==> src/rtl/uart_pkg.sv <==
// Shared UART register-file types: address width, data-out register offset and
// the request record held by the arbiter slots.
package uart_pkg;

    typedef logic [2:0] reg_rwaddr;

    localparam reg_rwaddr UART_DOUTL_OFFSET = 3'd0;

    typedef struct packed {
        logic      we;
        reg_rwaddr addr;
        logic [7:0] wdata;
    } reg_access_t;

endpackage

==> src/rtl/reg_req_slot.sv <==
// Single-entry request holder: captures a request when empty, flags a dropped
// request when full, and empties on the owner's completion pulse.
module reg_req_slot
    import uart_pkg::*;
(
    input  logic        i_clk,
    input  logic        i_rst_n,
    input  logic        i_req,
    input  reg_access_t i_access,
    input  logic        i_clear,
    output logic        o_valid,
    output reg_access_t o_access,
    output logic        o_overrun
);

    logic        valid_reg;
    reg_access_t access_reg;
    logic        overrun_reg;

    always_ff @(posedge i_clk or negedge i_rst_n) begin
        if (!i_rst_n) begin
            valid_reg   <= 1'b0;
            access_reg  <= '0;
            overrun_reg <= 1'b0;
        end else begin
            // A request landing while the slot is still occupied (including the
            // freeing cycle) is dropped and reported.
            overrun_reg <= i_req & valid_reg;
            if (i_req && !valid_reg) begin
                valid_reg  <= 1'b1;
                access_reg <= i_access;
            end else if (i_clear) begin
                valid_reg <= 1'b0;
            end
        end
    end

    assign o_valid   = valid_reg;
    assign o_access  = access_reg;
    assign o_overrun = overrun_reg;

endmodule

==> src/rtl/uart_reg_arbiter.sv <==
// Round-robin arbiter giving two requesters one-at-a-time access to the UART
// register file, returning read data to the originating port.
module uart_reg_arbiter
    import uart_pkg::*;
#(
    parameter int READ_LAT = 1
) (
    input  logic                  i_clk,
    input  logic                  i_rst_n,
    input  logic [1:0]            i_req,
    input  logic [1:0]            i_we,
    input  reg_rwaddr [1:0]       i_addr,
    input  logic [1:0][7:0]       i_wdata,
    output logic [1:0]            o_ready,
    output logic [1:0]            o_overrun,
    output logic [1:0]            o_wdone,
    output logic [1:0]            o_rvalid,
    output logic [7:0]            o_rdata,
    output logic                  o_rd_req,
    output logic                  o_wr_req,
    output reg_rwaddr             o_rwaddr,
    output logic [7:0]            o_write_reg,
    output logic                  o_fifo_fetch,
    input  logic [7:0]            i_rdata
);

    localparam logic [1:0] IDLE    = 2'd0;
    localparam logic [1:0] ISSUE   = 2'd1;
    localparam logic [1:0] WAIT_RD = 2'd2;
    localparam logic [1:0] RETURN  = 2'd3;

    localparam logic [2:0] LAT_LOAD = 3'(READ_LAT - 1);

    logic [1:0]  slot_valid;
    reg_access_t slot_access [2];
    reg_access_t req_access  [2];

    logic [1:0] state_reg;
    logic       grant_reg;
    logic       ptr_reg;
    logic [2:0] cnt_reg;
    logic [1:0] wdone_reg;
    logic [1:0] rvalid_reg;
    logic [7:0] rdata_reg;
    logic       rd_req_reg;
    logic       wr_req_reg;
    logic       fifo_fetch_reg;
    reg_rwaddr  rwaddr_reg;
    logic [7:0] write_reg_reg;

    // A slot whose completion pulse is showing is still occupied but already served.
    logic [1:0] completing;
    logic [1:0] eligible;
    logic       grant_next;

    assign completing = wdone_reg | rvalid_reg;
    assign eligible   = slot_valid & ~completing;
    assign grant_next = (eligible == 2'b11) ? ptr_reg : eligible[1];

    for (genvar gi = 0; gi < 2; gi++) begin : g_slot
        assign req_access[gi] = '{we: i_we[gi], addr: i_addr[gi], wdata: i_wdata[gi]};

        reg_req_slot u_slot (
            .i_clk     (i_clk),
            .i_rst_n   (i_rst_n),
            .i_req     (i_req[gi]),
            .i_access  (req_access[gi]),
            .i_clear   (completing[gi]),
            .o_valid   (slot_valid[gi]),
            .o_access  (slot_access[gi]),
            .o_overrun (o_overrun[gi])
        );
    end

    always_ff @(posedge i_clk or negedge i_rst_n) begin
        if (!i_rst_n) begin
            state_reg      <= IDLE;
            grant_reg      <= 1'b0;
            ptr_reg        <= 1'b0;
            cnt_reg        <= 3'd0;
            wdone_reg      <= 2'b00;
            rvalid_reg     <= 2'b00;
            rdata_reg      <= 8'h00;
            rd_req_reg     <= 1'b0;
            wr_req_reg     <= 1'b0;
            fifo_fetch_reg <= 1'b0;
            rwaddr_reg     <= '0;
            write_reg_reg  <= 8'h00;
        end else begin
            rd_req_reg     <= 1'b0;
            wr_req_reg     <= 1'b0;
            fifo_fetch_reg <= 1'b0;
            wdone_reg      <= 2'b00;
            rvalid_reg     <= 2'b00;
            case (state_reg)
                IDLE: begin
                    if (|eligible) begin
                        grant_reg  <= grant_next;
                        state_reg  <= ISSUE;
                        cnt_reg    <= LAT_LOAD;
                        rwaddr_reg <= slot_access[grant_next].addr;
                        if (slot_access[grant_next].we) begin
                            wr_req_reg    <= 1'b1;
                            write_reg_reg <= slot_access[grant_next].wdata;
                        end else begin
                            rd_req_reg     <= 1'b1;
                            write_reg_reg  <= 8'h00;
                            fifo_fetch_reg <= (slot_access[grant_next].addr == UART_DOUTL_OFFSET);
                        end
                    end
                end
                ISSUE, WAIT_RD: begin
                    if (state_reg == ISSUE && slot_access[grant_reg].we) begin
                        wdone_reg[grant_reg] <= 1'b1;
                        ptr_reg              <= ~grant_reg;
                        state_reg            <= IDLE;
                    end else if (cnt_reg == 3'd0) begin
                        // i_rdata is taken in the last cycle before RETURN so the
                        // result is presented READ_LAT cycles after the read strobe.
                        rdata_reg             <= i_rdata;
                        rvalid_reg[grant_reg] <= 1'b1;
                        state_reg             <= RETURN;
                    end else begin
                        cnt_reg   <= cnt_reg - 3'd1;
                        state_reg <= WAIT_RD;
                    end
                end
                default: begin
                    ptr_reg   <= ~grant_reg;
                    state_reg <= IDLE;
                end
            endcase
        end
    end

    assign o_ready      = ~slot_valid;
    assign o_wdone      = wdone_reg;
    assign o_rvalid     = rvalid_reg;
    assign o_rdata      = rdata_reg;
    assign o_rd_req     = rd_req_reg;
    assign o_wr_req     = wr_req_reg;
    assign o_rwaddr     = rwaddr_reg;
    assign o_write_reg  = write_reg_reg;
    assign o_fifo_fetch = fifo_fetch_reg;

endmodule
==> config.mk <==
export PLATFORM = ihp-sg13g2
export DESIGN_NAME = uart_reg_arbiter
export DESIGN_NICKNAME = d
export VERILOG_FILES = /design/src/rtl/uart_pkg.sv /design/src/rtl/reg_req_slot.sv /design/src/rtl/uart_reg_arbiter.sv
export SDC_FILE = /design/constraint.sdc
export NUM_CORES = 1
export LEC_CHECK = 0
export ABC_AREA = 1
export BUFFER_PORTS_ARGS = -buffer_cell sg13g2_buf_4
export CAP_MARGIN = 20
export CORE_ASPECT_RATIO = 0.5
export CORE_MARGIN = 24
export CORE_UTILIZATION = 35
export CTS_CLUSTER_SIZE = 6
export DETAILED_ROUTE_END_ITERATION = 10
export SLEW_MARGIN = 30
export SYNTH_ARGS = -nofsm -noshare
export SYNTH_HDL_FRONTEND = slang
export SYNTH_SLANG_ARGS = --single-unit
==> constraint.sdc <==
create_clock -name i_clk -period 1.9 [get_ports i_clk]
set_clock_uncertainty 0.1 [all_clocks]
set_input_delay 0.19 -clock i_clk [delete_from_list [all_inputs] [get_ports i_clk]]
set_output_delay 0.19 -clock i_clk [all_outputs]
set_load 0.01 [all_outputs]
; ---- Word-level counts from Yosys, hierarchy flattened
; Cells that the tools add are included.
[op_classes]
n_eq_ne = 7
bitwise_logic = 11
addsub = 1
muxes = 38
order_cmp = 4
n_reduce_logical = 18
[ops]
columns = cell, n
row1 = $mux 12, 6
row2 = $mux 1, 17
row3 = $mux 2, 7
row4 = $mux 3, 3
row5 = $mux 8, 1
row6 = $ne 2x2->1 const B, 4
row7 = $logic_not 3->1, 2
row8 = $pmux 3 s2, 1
row9 = $reduce_bool 2->1, 3
row10 = $eq 2x2->1 const B, 2
row11 = $ge 2x2->1 const B, 2
row12 = $logic_and 1x1->1, 4
row13 = $not 1->2, 2
row14 = $not 2->2, 2
row15 = $pmux 2 s2, 1
row16 = $reduce_and 2->1, 2
row17 = $reduce_and 4->1, 1
row18 = $reduce_or 2->1, 2
row19 = $not 1->1, 3
row20 = $reduce_and 3->1, 1
row21 = $sub 3x1->3 const B, 1
row22 = $and 1x1->1, 2
row23 = $and 2x2->2, 1
row24 = $eq 2x1->1 const B, 1
row25 = other kinds (7), 8
[totals]
elab_cells = 101
ff_bits = 61

; ---- Logic depth before layout (Yosys ltp)
; Gate-level depths: netlist of the first run.
[depth]
word_depth = 13
ltp_mapped = 9
depth_no_buf = 9

; ---- Modules after synthesis
; From an unflattened synthesis of the first run, not the netlist that was laid out.
[hier_totals]
hier_cells = 310
hier_area_um2 = 5181.9
[modules_own_cells]
columns = module, n_inst, cells_per_inst, area_each_um2, seq_area_each_um2
row1 = uart_reg_arbiter, 1, 194, 2906.7, 1616.6
row2 = reg_req_slot, 2, 58, 1137.6, 685.8

; ---- Worst setup path after synthesis of the first run
; OpenSTA, ideal clock, no wires.
[synth_timing]
kind = register to register
startpoint = register wdone_reg[1], in the netlist o_wdone[1]
endpoint = register write_reg_reg[0], in the netlist o_write_reg[0]
stages_incl_launch_ff = 10
setup_ns = 0.117
arrival_ns = 0.768
slack_ns = 0.915
path_cell_list = dfrbpq_1 -> nor2_2 -> nand2_2 -> inv_4 -> nand2_2 -> nand2_1 -> nand2_2 -> nor2_2 -> nand2_1 -> nand2_1
[synth_via]
elab_chain_cells = 10
word_cells_on_any_way = 12
cone_classes = eq/ne (1) / mux (5) / bitwise (4) / reduce/logical (2)
[synth_rtl]
columns = element, line_no
row1 = start: declaration, uart_reg_arbiter.sv:42  ; logic [1:0] wdone_reg;
row2 = start signal: assignment, uart_reg_arbiter.sv:81  ; wdone_reg <= 2'b00;
row3 = start signal: assignment, uart_reg_arbiter.sv:93  ; wdone_reg <= 2'b00;
row4 = start signal: indexed assignment, uart_reg_arbiter.sv:114  ; wdone_reg[grant_reg] <= 1'b1;
row5 = $or 2x2->2 *, uart_reg_arbiter.sv:56  ; assign completing = wdone_reg | rvalid_reg;
row6 = $not 2->2 *, uart_reg_arbiter.sv:57  ; assign eligible = slot_valid & ~completing;
row7 = $and 2x2->2 *, uart_reg_arbiter.sv:57
row8 = $eq 2x2->1, uart_reg_arbiter.sv:58  ; assign grant_next = (eligible == 2'b11) ? ptr_reg : eligible[1];
row9 = $mux 1, uart_reg_arbiter.sv:58
row10 = $not 1->2 (implied by the code), "uart_reg_arbiter.sv:102, uart_reg_arbiter.sv:104"
row11 = $mux 12 (3 in a row), --
row12 = $mux 8, uart_reg_arbiter.sv:102  ; if (slot_access[grant_next].we) begin
row13 = end signal: assignment, uart_reg_arbiter.sv:104  ; write_reg_reg <= slot_access[grant_next].wdata;
row14 = end: declaration, uart_reg_arbiter.sv:49  ; logic [7:0] write_reg_reg;
; Mark *: on every way between the ends. The rest lies on a longest branch, timed or not. The select of a mux whose other input is x is not followed.
; A chain may end at the register's enable or synchronous reset.

; ---- Final worst setup path of the first run
[layout_timing]
startpoint = register wdone_reg[0], in the netlist o_wdone[0]
endpoint = register write_reg_reg[4], in the netlist o_write_reg[4]
; Same word-level chain as after synthesis.

==> results of run 1 <==
## through the flow
stage / hold slack, ns / worst slack [ns] / utilization (%) / instances / cell area, µm²
after global routing: 0.004355 / 0.4420 / 54.07 / 382 / 7025
after floorplan: 0.1633 / 0.9153 / - / 251 / 4707
after detailed placement: 0.1818 / 0.5777 / 44.03 / 329 / 5721
final: 0.001609 / 0.5616 / 54.07 / 382 / 7025
after global placement: 0.1832 / 0.6289 / 44.03 / 329 / 5721
after CTS: 0.001262 / 0.5568 / 54.07 / 382 / 7025
## power by group
part / switching, mW / total (mW) / internal (mW)
Sequential: 0.193 / 2.76 / 2.57
Combinational: 0.892 / 1.71 / 0.817
Clock: 0.461 / 1.72 / 1.26
## routing by layer
metal	GRT usage [%]	vias up
Metal5	0	-
Metal4	0	0
Metal3	7.233	14
Metal2	12.02	879
Metal1	-	1117
## area by class of cell
type / count / area, µm² / area share [%]
inverters: 24 / 139.7 / 1.989
multi-input cells: 157 / 1490 / 21.20
clock inverters: 3 / 16.33 / 0.2324
repair buffers: 120 / 1642 / 23.37
flip-flops and latches: 61 / 2988 / 42.54
clock buffers: 17 / 749.3 / 10.67
## path summary, 6_finish.rpt
check,depth (start not counted),slack (ns),endpoint,start
max in group asynchronous,3,1.21,g_slot[1].u_slot.o_access[0],i_rst_n
worst min-delay path,2,0.002,g_slot[0].u_slot.o_access[1],i_wdata[1]
worst min register to register,2,0.19,g_slot[0].u_slot.o_overrun,g_slot[0].u_slot.o_valid
worst max-delay path,9,0.56,o_write_reg[4],o_wdone[0]
min in group asynchronous,2,0.16,grant_reg,i_rst_n
worst max register to register,9,0.56,o_write_reg[4],o_wdone[0]
## timing repair
| action | CTS | global route |
|---|---|---|
| endpoints found under the hold margin | 33 | 0 |
| endpoints found under the setup margin | 0 | 0 |
| hold buffers | 33 | 0 |
## layout by cell type (no fill, tap or decap), drive strengths merged, types with 2 or more instances in the layout
cell type,n
o21ai,11
nand2,66
nor2,25
dlygate4sd3,33
nand3,9
a21oi,17
dfrbpq,61
inv,27
buf,104
mux2,20
nand2b,2
nor3,3
## cells by family (layout without fill, tap and decap cells)
logic type | after synthesis | in the layout
mux | 20 | 20
xor+xnor | 1 | 1
compound gates | 28 | 28
flops | 61 | 61
buf+inv | 33 | 164
simple gates | 108 | 108
## worst max-delay path: cells and delay by family, from the launching register on
family	cells	cell delay (ns)
AND/OR/NAND/NOR	6	0.57
buffers and inverters	2	0.32
flip-flops	1	0.18
AO/OA/AOI/OAI	1	0.05
==> flow_summary.json, run 1 <==
{
  "synth_cell_types": 23,
  "num_io_pins": 66,
  "vdd_drop_max_mv": 9.174,
  "wl_metal4_um": 28,
  "wl_metal2_um": 5379,
  "yosysTopAreaCellShare_pct": 63.49,
  "grt_pass1_vias": 2208,
  "finalCriticalPeriod_ns": 1.338,
  "largest_reg_flops": 24,
  "cp_slowest_cell": "dfrbpq_1",
  "h-tree-depth": 4,
  "n_fill_cell": 699,
  "powerDensity_nw_per_um2": 881.6,
  "wl_metal3_um": 3883,
  "numClockSinks": 61,
  "cts_tree": "built",
  "die_h_um": 130,
  "dieWidth_um": 212.0,
  "synth.top_cells.by_count": "61 x dfrbpq_1, 61 x nand2_1, 22 x nor2_1",
  "start_kind": "flip-flop",
  "synth_compound_area_share_pct": 5.513,
  "status": "complete, but fails checks",
  "critPathMaxFanout": 8,
  "syn_inst": 251,
  "start_util_pct": 36.22,
  "antenna_found_initial": 0,
  "ys_seq_area_share_pct": 63.49,
  "yosysWarnings": 1,
  "grt_max_degree": 17,
  "final-hold-violation-count": 0,
  "synth_area_leader_cell": "dfrbpq_1",
  "drcViolationCount": 0,
  "required_ns": 1.97,
  "finalSetupTns_ns": 0,
  "synthTopCellsByArea": "dfrbpq_1 63%, nand2_1 9.4%, mux2_1 7.7%, nor2_1 3.4%, a21oi_1 3.1%",
  "worstSkewPairLatency_ns": 0.29,
  "clock.fmax_ghz": 0.7472,
  "p_leak_nw": 439.2,
  "muxShareOfSynthArea_pct": 7.710,
  "grt_first_pass_wirelength_um": 14520,
  "final_layout_size_suffix_gt1_share_pct": 24.87,
  "placementRows": 21,
  "cts_resized": 0,
  "final.period_utilization_pct": 70.44,
  "failed_checks": "fanout limit",
  "syn2layout_area_growth_pct": 49.27,
  "top_layer": "Metal4",
  "die_area_um2": 27560,
  "wire_per_inst_um": 24.32,
  "crit_type": "reg -> reg",
  "numCtsBuffers": 17,
  "dpl.hpwl_um": 7150,
  "gp_congestion": 0.5189,
  "first_pass_iters": 4,
  "cts_setup_buffers": 0,
  "worstHoldPathType": "in -> reg",
  "taps": 0,
  "syn-num-nets": 287,
  "drv_fanout": 1,
  "setup_violations": 0,
  "clk_path_buf_depth": 2,
  "worst_slew_pin_slew_ns": 0.2722,
  "vias": 2010,
  "synth_xor_area_share_pct": 0.3084,
  "cp_common_cell": "nand2_1",
  "grt_overflow": 0,
  "io_buffer_count": 65,
  "fin_nets": 417,
  "synth.cell_area_um2": 4707,
  "synthSimpleGateAreaFrac_pct": 18.12,
  "routed_wl_um": 9290,
  "n_antenna_cell": 0,
  "postRouteAntennaNets": 0,
  "drt_iter0_markers": 85,
  "p_total_mw": 6.194,
  "clkTransAtPathRegs_ns": 0.03,
  "cts_root_buf": "buf_8",
  "critPathCaptureType": "flip-flop",
  "synth_comb_area_leader": "simple AND/OR/NAND/NOR gates",
  "grt_usage_pct": 4.686,
  "maxSlewViolCount": 0,
  "crit_path_max_incr_delay_ns": 0.18,
  "max_cap_viol_count": 0,
  "arrival_ns": 1.41,
  "rsz0062_at_grt": "no",
  "core_area_um2": 12990,
  "vias_per_cell": 5.262,
  "synth-seq-cells": 61,
  "synth.avg_cell_area_um2": 18.75,
  "slew_headroom_pct": 89.14,
  "worstPathCellList": "nor2_2 > nand3_1 > nand2_2 > buf_1 > buf_1 > nand2_1 > o21ai_1 > nand2_1 > nand2_1",
  "yosys_most_used_dff": "dfrbpq_1"
}
Note: power is estimated with default switching activity, not from simulation.
==> run 2, diff against run 1 <==
==> constraint.sdc (replaced) <==
create_clock -name i_clk -period 1.15 [get_ports i_clk]
set_clock_uncertainty 0.1 [all_clocks]
set_input_delay 0.115 -clock i_clk [delete_from_list [all_inputs] [get_ports i_clk]]
set_output_delay 0.115 -clock i_clk [all_outputs]
set_load 0.01 [all_outputs]
==> run 2 against run 1 <==
Utilization is 2.9 points higher. Clock power is 65% higher. The run ends with fanout limit, setup timing unresolved. Largest power group unchanged. Flip-flop and latch count stayed put. Combinational power is 100% higher. Die area stayed put. Register-to-register slack worse by 0.57 ns.
==> flow_summary.json, run 2 (synthesis gave the netlist of run 1 again) <==
{
  "rsz0062_at_grt": "yes",
  "arrival_ns": 1.22,
  "worstHoldPathCells": 2,
  "grt_overflow": 0,
  "max_cap_viol_count": 0,
  "largest_reg_flops": 24,
  "core_area_um2": 12990,
  "final_area_um2": 7403,
  "worstHoldPathType": "reg -> reg",
  "grt_max_degree": 17,
  "layout_commonest_cell": "buf_4",
  "grt_first_pass_wirelength_um": 15340,
  "critPathCaptureType": "flip-flop",
  "critPathMaxFanout": 6,
  "drcViolationCount": 0,
  "seq_power_share_pct": 41.9,
  "start_kind": "flip-flop",
  "slew_headroom_pct": 91.38,
  "dpl.hpwl_um": 7357,
  "antenna_found_initial": 0,
  "gp_congestion": 0.5164,
  "finalSetupTns_ns": -0.01581,
  "drt_iter0_markers": 61,
  "clkPwrFrac_pct": 26.0,
  "place_inst": 338,
  "vias_per_cell": 5.169,
  "first_pass_iters": 4,
  "n_antenna_cell": 0,
  "cts_root_buf": "buf_8",
  "clock.fmax_ghz": 0.8605,
  "worst_slew_pin_slew_ns": 0.2161,
  "start_util_pct": 36.22,
  "placed_area_um2": 5868,
  "placementRows": 21,
  "h-tree-depth": 4,
  "reg2regPathDepth": 9,
  "numClockSinks": 61,
  "failed_checks": "fanout limit, setup timing",
  "final_cell_mix": "67 x buf_4, 60 x dfrbpq_1, 46 x nand2_1",
  "wl_metal2_um": 5597,
  "worstSkewPairLatency_ns": 0.29,
  "wl_metal3_um": 3992,
  "hold_start": "g_slot[1].u_slot.o_valid",
  "die_h_um": 130,
  "num_io_pins": 66,
  "reg2reg_to": "o_rwaddr[2]",
  "cts_tree": "built",
  "wire_per_inst_um": 24.22,
  "syn2layout_area_growth_pct": 57.29,
  "clkTransAtPathRegs_ns": 0.03,
  "p_leak_nw": 427.8,
  "vdd_drop_max_mv": 17.49,
  "setup_violations": 2,
  "finalCriticalPeriod_ns": 1.162,
  "vias": 2083,
  "die_area_um2": 27560,
  "drv_fanout": 1,
  "regArea_um2": 2990,
  "setup_slack_ns": -0.01205,
  "dieWidth_um": 212.0,
  "postRouteAntennaNets": 0,
  "taps": 0,
  "rr_startpoint": "o_rvalid[0]",
  "status": "complete, but fails checks",
  "top_layer": "Metal4",
  "powerDensity_nw_per_um2": 1474,
  "clk_path_buf_depth": 2,
  "swShare_pct": 25.54,
  "fin_nets": 438,
  "io_buffer_count": 65,
  "maxSlewViolCount": 0,
  "dp_worst_setup_slack_ns": -0.001427,
  "numCtsBuffers": 17,
  "min_to": "g_slot[1].u_slot.o_overrun",
  "p_switching_mw": 2.786,
  "final_layout_size_suffix_gt1_share_pct": 31.51,
  "final-hold-violation-count": 0,
  "fin_cells": 403,
  "n_fill_cell": 664,
  "power_frac_comb_pct": 32.0,
  "required_ns": 1.21,
  "p_int_mw": 8.123,
  "multi_input_area_um2": 1559,
  "rrSetupSlack_ns": -0.01,
  "grt_pass1_vias": 2323,
  "final.period_utilization_pct": 101.0,
  "wl_metal4_um": 169,
  "grt_usage_pct": 4.863,
  "crit_type": "reg -> reg",
  "routed_wl_um": 9759
}
[run 2: cell count changes in the layout (fill, tap and decap cells not counted), sizes merged]
| cell | previous run | this run |
|---|---|---|
| buf | 104 | 123 |
| dlygate4sd3 | 33 | 35 |
[run 2: power by group through the flow]
stage | clock network [mW] | registers (mW) | logic (mW)
3_3_place_gp | 0 | 4.58 | 2.93
2_1_floorplan | 0 | 4.58 | 1.71
6_report | 2.84 | 4.58 | 3.49
4_1_cts | 2.89 | 4.58 | 3.13
3_5_place_dp | 0 | 4.60 | 2.98
5_1_grt | 2.97 | 4.66 | 3.86
[run 2: how the worst max path moves through the flow]
stage | end | cells past startpoint | start | slack [ns]
6_report | o_rwaddr[2] | 9 | o_rvalid[0] | -0.01
5_1_grt | o_rwaddr[2] | 9 | o_rvalid[0] | -0.13
3_3_place_gp | o_fifo_fetch | 9 | o_wdone[1] | 0.06
4_1_cts | o_rwaddr[2] | 9 | o_rvalid[0] | 0.003
2_1_floorplan | o_write_reg[0] | 9 | o_wdone[1] | 0.17
3_5_place_dp | o_fifo_fetch | 9 | o_wdone[1] | -0.001
[run 2: critical path: stages (launching register included)]
cell	delay, ns
dfrbpq_2	0.18
nor2_2	0.07
nand3_1	0.15
nand2_2	0.10
buf_8	0.10
buf_8	0.07
nand2_2	0.04
o21ai_1	0.07
nand2_1	0.10
nand2_1	0.06
[run 2: area by class of cell]
cell class / count / share of cell area [%]
clock buffer: 17 / 10.12
clock inverter: 3 / 0.2206
timing repair buffer: 141 / 26.32
multi-input combinational: 157 / 21.05
inverter: 24 / 1.887
sequential: 61 / 40.39
[run 2: what timing repair did]
action / 4_1_cts / 5_1_grt
endpoints found under the hold margin: 38 / 0
setup buffers: 3 / 7
endpoints found under the setup margin: 2 / 22
pin swaps: 0 / 9
hold buffers: 35 / 0
resized for setup: 0 / 26
[run 2: per-layer routing]
layer,vias up,track usage [%]
Metal1,1155,-
Metal2,903,12.54
Metal3,25,7.457
Metal4,0,0
Metal5,-,0
[run 2: stage by stage]
stage / hold slack, ns / power [mW] / util [%]
2_1_floorplan: 0.09813 / 6.291 / -
3_3_place_gp: 0.1689 / 7.512 / 45.16
3_5_place_dp: 0.1686 / 7.578 / 45.16
4_1_cts: 0.1749 / 10.60 / 55.62
5_1_grt: 0.2064 / 11.48 / 56.98
6_report: 0.1852 / 10.91 / 56.98
==> run 3, diff against run 2 <==
--- a/config.mk
+++ b/config.mk
@@ -13,6 +13,7 @@
 export CORE_UTILIZATION = 35
 export CTS_CLUSTER_SIZE = 6
 export DETAILED_ROUTE_END_ITERATION = 10
+export PLACE_DENSITY = 0.57
 export SLEW_MARGIN = 30
 export SYNTH_ARGS = -nofsm -noshare
 export SYNTH_HDL_FRONTEND = slang
==> run 3 against run 2 <==
The run ends with fanout limit unresolved. Sequential power about the same. Die area stayed put. Sequential share of layout area is essentially flat. Non-clock buffer count fell by 1. Cell count decreased by 0.25%. Largest cell class unchanged. Highest routed layer unchanged.
==> flow_summary.json, run 3 (synthesis gave the netlist of run 1 again) <==
{
  "status": "complete, but fails checks",
  "failed_checks": "fanout limit",
  "reg2reg_to": "o_fifo_fetch",
  "final_layout_size_suffix_gt1_share_pct": 32.09,
  "core_area_um2": 12990,
  "start_kind": "flip-flop",
  "critPathCaptureType": "flip-flop",
  "vias_per_cell": 5.216,
  "seq_power_share_pct": 41.8,
  "rrSetupSlack_ns": 0.009,
  "drv_fanout": 1,
  "n_antenna_cell": 0,
  "grt_pass1_vias": 2269,
  "h-tree-depth": 4,
  "final-hold-violation-count": 0,
  "drcViolationCount": 0,
  "worst_slew_pin_slew_ns": 0.2340,
  "routed_wl_um": 9432,
  "swShare_pct": 25.22,
  "fin_nets": 437,
  "clkPwrFrac_pct": 25.9,
  "arrival_ns": 1.20,
  "dieWidth_um": 212.0,
  "p_switching_mw": 2.758,
  "dp_worst_setup_slack_ns": 0.04133,
  "hold_ws_ns": 0.1876,
  "numCtsBuffers": 17,
  "clk_path_buf_depth": 2,
  "grt-busiest-layer": "Metal2",
  "wire_per_inst_um": 23.46,
  "required_ns": 1.20,
  "dpl.hpwl_um": 7266,
  "p_int_mw": 8.178,
  "crit_path_max_incr_delay_ns": 0.18,
  "cp.depth": 8,
  "cts_root_buf": "buf_8",
  "vdd_drop_max_mv": 24.61,
  "die_h_um": 130,
  "fin_cells": 402,
  "max_cap_viol_count": 0,
  "p_leak_nw": 425.0,
  "path_buf_inv": 1,
  "worstHoldPathType": "reg -> reg",
  "gp_congestion": 0.5366,
  "cp_slowest_cell": "dfrbpq_2",
  "vias": 2097,
  "place_inst": 333,
  "use_metal2_pct": 11.25,
  "finalSetupTns_ns": 0,
  "final.period_utilization_pct": 99.22,
  "final_cell_mix": "66 x buf_4, 59 x dfrbpq_1, 44 x nand2_1",
  "antenna_found_initial": 0,
  "taps": 0,
  "numClockSinks": 61,
  "grt_overflow": 0,
  "crit_type": "reg -> reg",
  "critPathLaunch": "o_rvalid[0]",
  "placementRows": 21,
  "slew_headroom_pct": 90.67,
  "setup_slack_ns": 0.008913,
  "finalCriticalPeriod_ns": 1.141,
  "reg2regPathDepth": 8,
  "use_metal3_pct": 7.866,
  "critPathMaxFanout": 4,
  "syn2layout_area_growth_pct": 57.32,
  "drt_iter0_markers": 91,
  "first_pass_iters": 4,
  "postRouteAntennaNets": 0,
  "final_core_util_pct": 56.99,
  "grt_first_pass_wirelength_um": 14700,
  "path_delay_family": "simple AND/OR/NAND/NOR gates",
  "worstPathCellList": "nor2_2 > nand3_1 > nand2_2 > nand2_1 > nand2_2 > buf_1 > nand2_1 > nor3_2",
  "clkTransAtPathRegs_ns": 0.03,
  "power_frac_comb_pct": 32.3,
  "p_total_mw": 10.94,
  "io_buffer_count": 65,
  "endpoint": "o_fifo_fetch",
  "grt_usage_pct": 4.693,
  "cts_tree": "built",
  "final_area_um2": 7405,
  "grt_max_degree": 17,
  "maxSlewViolCount": 0,
  "powerDensity_nw_per_um2": 1477,
  "setup_violations": 0,
  "rsz0062_at_grt": "yes",
  "start_util_pct": 36.22,
  "worstSkewPairLatency_ns": 0.29,
  "groute.layer.metal4.usage_pct": 0,
  "placed_area_um2": 5846,
  "largest_reg_flops": 24,
  "die_area_um2": 27560,
  "rr_startpoint": "o_rvalid[0]",
  "clock.fmax_ghz": 0.8764,
  "layout_commonest_cell": "buf_4",
  "num_io_pins": 66
}
==> run 3: cell types whose count changed in the layout (fill, tap and decap cells not counted) <==
cell,previous run,this run
buf_16,16,17
dfrbpq_1,60,59
nand2_1,46,44
dfrbpq_2,1,2
nand2_2,20,22
buf_4,67,66
buf_8,8,6
buf_2,4,5
==> run 3: power groups by stage <==
stage / clock network [mW] / logic (mW) / registers (mW)
after floorplan: 0 / 1.71 / 4.58
after global placement: 0 / 3.01 / 4.58
after detailed placement: 0 / 3.03 / 4.59
after CTS: 2.88 / 3.13 / 4.58
after global routing: 2.97 / 3.90 / 4.66
final: 2.83 / 3.53 / 4.57
==> run 3: worst min-delay path by stage <==
stage / depth (start not counted) / from / slack (ns) / end
final: 2 / g_slot[1].u_slot.o_valid / 0.19 / g_slot[1].u_slot.o_overrun
after global routing: 2 / o_write_reg[0] / 0.21 / o_write_reg[0]
after CTS: 2 / g_slot[0].u_slot.o_valid / 0.18 / g_slot[0].u_slot.o_overrun
after detailed placement: 3 / i_req[0] / 0.17 / g_slot[0].u_slot.o_overrun
after global placement: 3 / i_req[0] / 0.17 / g_slot[0].u_slot.o_overrun
after floorplan: 2 / i_req[0] / 0.1 / g_slot[0].u_slot.o_overrun
==> run 3: worst register-to-register path, delay by kind of cell (launching register included) <==
family                 cells  stage delay, ns
and+or+nand+nor            7            0.66
DFF                        1            0.18
buffers and inverters      1            0.08
==> run 3: repair_timing <==
action                                  4_1_cts  5_1_grt
setup buffers                                 0       14
endpoints found under the setup margin        0       21
hold buffers                                 35        0
resized for setup                             0       26
endpoints found under the hold margin        37        0
==> run 3: area by class of cell <==
class / count / area, µm²
repair buffers: 140 / 1941
flip-flops and latches: 61 / 2992
clock buffers: 17 / 749.3
multi-input cells: 157 / 1566
clock inverters: 3 / 16.33
fillers: 661 / 5588
inverters: 24 / 139.7
==> run 3: layer usage <==
layer,wire (µm),share of wire (%)
Metal2,5226,55
Metal3,4138,44
Metal4,67,0.71
Metal5,0,0
